$ cat config.mk
export PLATFORM = asap7
export DESIGN_NAME = prga
export DESIGN_NICKNAME = d
export VERILOG_FILES = /design/src/rtl/prga.sv
export SDC_FILE = /design/constraint.sdc
export NUM_CORES = 1
export LEC_CHECK = 0
export BUFFER_PORTS_ARGS = -buffer_cell BUFx2_ASAP7_75t_R
export CORE_AREA = 3 3 13.4 13.6
export CORNER = TC
export CTS_BUF_LIST = BUFx4_ASAP7_75t_R
export DETAILED_ROUTE_END_ITERATION = 8
export DIE_AREA = 0 0 16.4 16.6
export GPL_TIMING_DRIVEN = 0
export PLACE_DENSITY = 0.95
export SETUP_SLACK_MARGIN = 30.0
export SLEW_MARGIN = 25
export SYNTH_ARGS = -nofsm -noshare
export SYNTH_HDL_FRONTEND = slang
export SYNTH_SLANG_ARGS = --single-unit
$ cat constraint.sdc
# times in ps, capacitances in fF
create_clock -name clk -period 550 [get_ports clk]
set_input_delay 55 -clock clk [delete_from_list [all_inputs] [get_ports clk]]
set_output_delay 55 -clock clk [all_outputs]
set_load 1 [all_outputs]
$ cat src/rtl/prga.sv
// ARC4 pseudo-random generation stage: walks the key-scheduled S memory,
// swaps entries in place and XORs the keystream onto a length-prefixed message.
module prga (
  input  logic       clk,
  input  logic       rst,
  input  logic       en,
  output logic       rdy,
  output logic [7:0] s_addr,
  input  logic [7:0] s_rddata,
  output logic [7:0] s_wrdata,
  output logic       s_wren,
  output logic [7:0] ct_addr,
  input  logic [7:0] ct_rddata,
  output logic [7:0] pt_addr,
  output logic [7:0] pt_wrdata,
  output logic       pt_wren
);

  typedef enum logic [3:0] {
    IDLE,
    RDL,
    LDL,
    WRL,
    RDI,
    LDI,
    RDJ,
    LDJ,
    WRI,
    WRJ,
    RDP,
    LDP,
    WRP
  } state_t;

  state_t     state_q, state_d;
  logic [7:0] i_q, i_d;
  logic [7:0] j_q, j_d;
  logic [7:0] k_q, k_d;
  logic [7:0] len_q, len_d;
  logic [7:0] si_q, si_d;
  logic [7:0] sj_q, sj_d;
  logic [7:0] ctb_q, ctb_d;
  logic [7:0] pad_q, pad_d;

  always_ff @(posedge clk or posedge rst) begin
    if (rst) begin
      state_q <= IDLE;
      i_q     <= 8'd0;
      j_q     <= 8'd0;
      k_q     <= 8'd0;
      len_q   <= 8'd0;
      si_q    <= 8'd0;
      sj_q    <= 8'd0;
      ctb_q   <= 8'd0;
      pad_q   <= 8'd0;
    end else begin
      state_q <= state_d;
      i_q     <= i_d;
      j_q     <= j_d;
      k_q     <= k_d;
      len_q   <= len_d;
      si_q    <= si_d;
      sj_q    <= sj_d;
      ctb_q   <= ctb_d;
      pad_q   <= pad_d;
    end
  end

  // Every memory has one cycle of read latency, so each read is split into an
  // address cycle (RDx) and a capture cycle (LDx).
  always_comb begin
    state_d   = state_q;
    i_d       = i_q;
    j_d       = j_q;
    k_d       = k_q;
    len_d     = len_q;
    si_d      = si_q;
    sj_d      = sj_q;
    ctb_d     = ctb_q;
    pad_d     = pad_q;
    rdy       = 1'b0;
    s_addr    = 8'd0;
    s_wrdata  = 8'd0;
    s_wren    = 1'b0;
    ct_addr   = 8'd0;
    pt_addr   = 8'd0;
    pt_wrdata = 8'd0;
    pt_wren   = 1'b0;

    case (state_q)
      IDLE: begin
        rdy = 1'b1;
        if (en) begin
          state_d = RDL;
        end
      end
      RDL: begin
        ct_addr = 8'd0;
        state_d = LDL;
      end
      LDL: begin
        len_d   = ct_rddata;
        state_d = LDL == LDL ? WRL : IDLE;
      end
      WRL: begin
        pt_addr   = 8'd0;
        pt_wrdata = len_q;
        pt_wren   = 1'b1;
        i_d       = 8'd0;
        j_d       = 8'd0;
        if (len_q == 8'd0) begin
          k_d     = 8'd0;
          state_d = IDLE;
        end else begin
          k_d     = 8'd1;
          state_d = RDI;
        end
      end
      RDI: begin
        s_addr  = i_q + 8'd1;
        i_d     = i_q + 8'd1;
        state_d = LDI;
      end
      LDI: begin
        si_d    = s_rddata;
        j_d     = j_q + s_rddata;
        state_d = RDJ;
      end
      RDJ: begin
        s_addr  = j_q;
        state_d = LDJ;
      end
      LDJ: begin
        sj_d    = s_rddata;
        state_d = WRI;
      end
      // When i == j both writes carry the same value, so the swap is a no-op.
      WRI: begin
        s_addr   = i_q;
        s_wrdata = sj_q;
        s_wren   = 1'b1;
        state_d  = WRJ;
      end
      WRJ: begin
        s_addr   = j_q;
        s_wrdata = si_q;
        s_wren   = 1'b1;
        ct_addr  = k_q;
        state_d  = RDP;
      end
      RDP: begin
        s_addr  = si_q + sj_q;
        ctb_d   = ct_rddata;
        state_d = LDP;
      end
      LDP: begin
        pad_d   = s_rddata;
        state_d = WRP;
      end
      WRP: begin
        pt_addr   = k_q;
        pt_wrdata = pad_q ^ ctb_q;
        pt_wren   = 1'b1;
        if (k_q == len_q) begin
          i_d     = 8'd0;
          j_d     = 8'd0;
          k_d     = 8'd0;
          len_d   = 8'd0;
          state_d = IDLE;
        end else begin
          k_d     = k_q + 8'd1;
          state_d = RDI;
        end
      end
      default: begin
        state_d = IDLE;
      end
    endcase
  end

endmodule
==> run metrics <==
worst vdd ir approximately 4.2 mV; register area roughly 26 µm²; worst-path fanout max 5; Worst-path clk slew about 25 ps; Final min period roughly 450 ps; number of fill cells in the layout roughly 500; Final Slew Violations 0; relative slew slack between 70% and 80%; DRT iter0 DRCs between 100 and 150; Via density between 7 and 8; startpoint types register; num ports 62; Die ar. ~270 µm²; Max stage delay on crit path 85 ps; GRT overflow 0; clock tree root buffer cell BUFx4; RD Place Congestion 0.570; setup tns final 0 ps; Post-Route WL roughly 1.5 mm; row cnt 38; clock buffer depth 2; dpl hpwl 1.22 mm; commonest register cell after synthesis DFFASRHQNx1; Final Hold Vio Count 0; Seq/Total Area, Yosys 38.1%; # Max-Cap Violations 0; NumNets Final 657; WHS between 10 and 15 ps; area of the multi-input gates around 37 µm²; clock tree sinks 68; crit path DAT just under 400 ps; Core Region approximately 110 µm²; unrepaired setup endpoints after global routing false; Area growth, synth to finish 17.2%; Worst Tran Pin Value roughly 66 ps; width of the chip between 15 and 20 µm; fmax 2.25 GHz; final setup margin 105 ps; Top delay family on crit path adder cells; layout cell share with drive strength beyond 1 37.5%; largest net degree at the start of global routing 35; Synth cell types 38; Clock Skews ~4.2 ps; post-synth top area share 38.1%; final cell count without fillers about 700; drt first pass iters 4; Syn. warnings 1; total CTS buffers 9; DR WL/cell between 2 and 2.5 µm; Pwr Density between 10000 and 15000 nW/µm²; CTS tree done; via count 5200; die span in y 16.6 µm; post-synthesis sequential element count slightly below 70; CP endpoint kind primary output; vias in the first global route roughly 4600; antenna cells 0; CTS resizes 0; Async SR Flop Fraction between 90% and 100%; final core utilization around three quarters; worst min path class in -> reg; Cells after Synth roughly 490; Req. time, crit path 495 ps; Crit Path Category reg -> out; H-tree depth 3; Setup WS pre-CTS 175 ps; I/O Buffers 60; hold buffers post-CTS 1; Placed Cells roughly 700; synth top area cells DFFASRHQNx1 (38%), NAND2x1 (7.6%), XNOR2x2 (6.6%); drt drc 0; final setup violation count 0; Mapped Area between 60 and 70 µm²; most common cell after layout, fill and taps aside BUFx2; slowest CP cell DFFASRHQNx1; largest area contributor in the netlist DFFASRHQNx1; crit path buf inv count 1; period utilisation layout approximately four fifths; Post-CTS Setup Bufs 0; gr usage total under 10%; initial core utilization between 60 and 70%; most used cell, CP MAJx2; P_leak between 50 and 60 nW; most frequent cells in the layout BUFx2 (87), DFFASRHQNx1 (68), TIEHIx1 (68); Antenna Nets Post-Route 0; first-pass GRT wire length 2.40 mm; synthesized area per cell 0.137 µm²; Worst-Skew Late Latency roughly 63 ps; CP cell instances NOR2x1, FAx1, MAJx2, MAJx2, MAJx2, OAI21x1, XNOR2x2, OAI21x1, BUFx2; outcome completed
==> synthesized netlist by cell type, types with 2 or more instances <==
library cell  instances
AND3x1               13
OAI21x1              20
AND2x2                4
AO22x1                3
BUFx2                26
AO32x1                2
OA21x2               42
BUFx6f                4
FAx1                  3
OR3x1                17
XNOR2x2              28
INVx1                50
AND5x1                2
OA222x2               2
XOR2x2                8
NAND2x1              59
AO221x1               3
BUFx3                 3
AOI21x1               2
OR2x2                 6
DFFASRHQNx1          68
AOI211x1              2
AND4x1                9
OA211x2              18
AO21x1               34
OAI22x1               8
MAJx2                12
OR4x1                11
NOR2x1               26
==> through the flow <==
stage          area (µm²)  total power, mW
5_1_grt              79.4            0.939
6_report             79.4            0.909
2_1_floorplan        70.7            0.740
3_5_place_dp         77.8            0.819
3_3_place_gp         77.3            0.805
4_1_cts              79.4            0.908
==> worst register-to-register path: cells and delay by family (launching register included) <==
kind	cells	stage delay (ps)
XOR/XNOR	1	31
buffers and inverters	2	35
AO/OA/AOI/OAI	1	17
flip-flops	1	68
AND/OR/NAND/NOR	2	43
adder cells (fa/ha/maj)	4	134
==> state kept, by name, indices dropped and copies added (netlist names) <==
signal / cells
ctb_q: 8
i_q: 8
j_q: 8
k_q: 8
len_q: 8
pad_q: 8
si_q: 8
sj_q: 8
state_q: 4
==> worst paths after layout <==
| check | from | end | slack, ps | cells after the start |
|---|---|---|---|---|
| worst max-delay path | sj_q[0] | s_addr[6] | 105 | 9 |
| worst min-delay path | ct_rddata[3] | ctb_q[3] | 14 | 2 |
| worst max register to register | j_q[0] | j_q[5] | 204 | 10 |
| worst min register to register | i_q[7] | i_q[7] | 63 | 1 |
| max in group asynchronous | rst | si_q[4] | 465 | 4 |
| min in group asynchronous | rst | k_q[5] | 16 | 3 |
==> per-layer routing <==
| layer | GRT usage (%) | up-vias | wire length, µm |
|---|---|---|---|
| M4 | 1.51 | 66 | 207 |
| M5 | 1.96 | 0 | 53 |
| M1 | - | 1883 | - |
| M3 | 14.7 | 454 | 825 |
| M6 | 0 | 0 | 0 |
| M2 | 14.1 | 2797 | 453 |
| M7 | 0 | - | 0 |
==> logic make-up after synthesis <==
group,synth area share [%]
other,0.0646
XOR/XNOR,8.52
flip-flops,38.1
AND/OR/NAND/NOR,20.1
adder cells (fa/ha/maj),3.23
AO/OA/AOI/OAI,22.3
buffers and inverters,7.73
==> final cells by class <==
cell class              instances  share of cell area (%)
flip-flops and latches         68                    32.5
well taps                      76                    2.79
multi-input cells             339                    46.2
tie cells                      68                    3.75
plain buffers                  33                    3.45
clock buffers                   9                    1.16
repair buffers                 63                    6.30
clock inverters                 7                   0.680
inverters                      53                    3.18
==> power by group <==
part	internal (mW)	switching [mW]	total, mW
registers	0.218	0.0697	0.288
clock network	0.0346	0.0567	0.0913
logic	0.283	0.247	0.530
No activity file was read; power rests on OpenSTA's default activity.
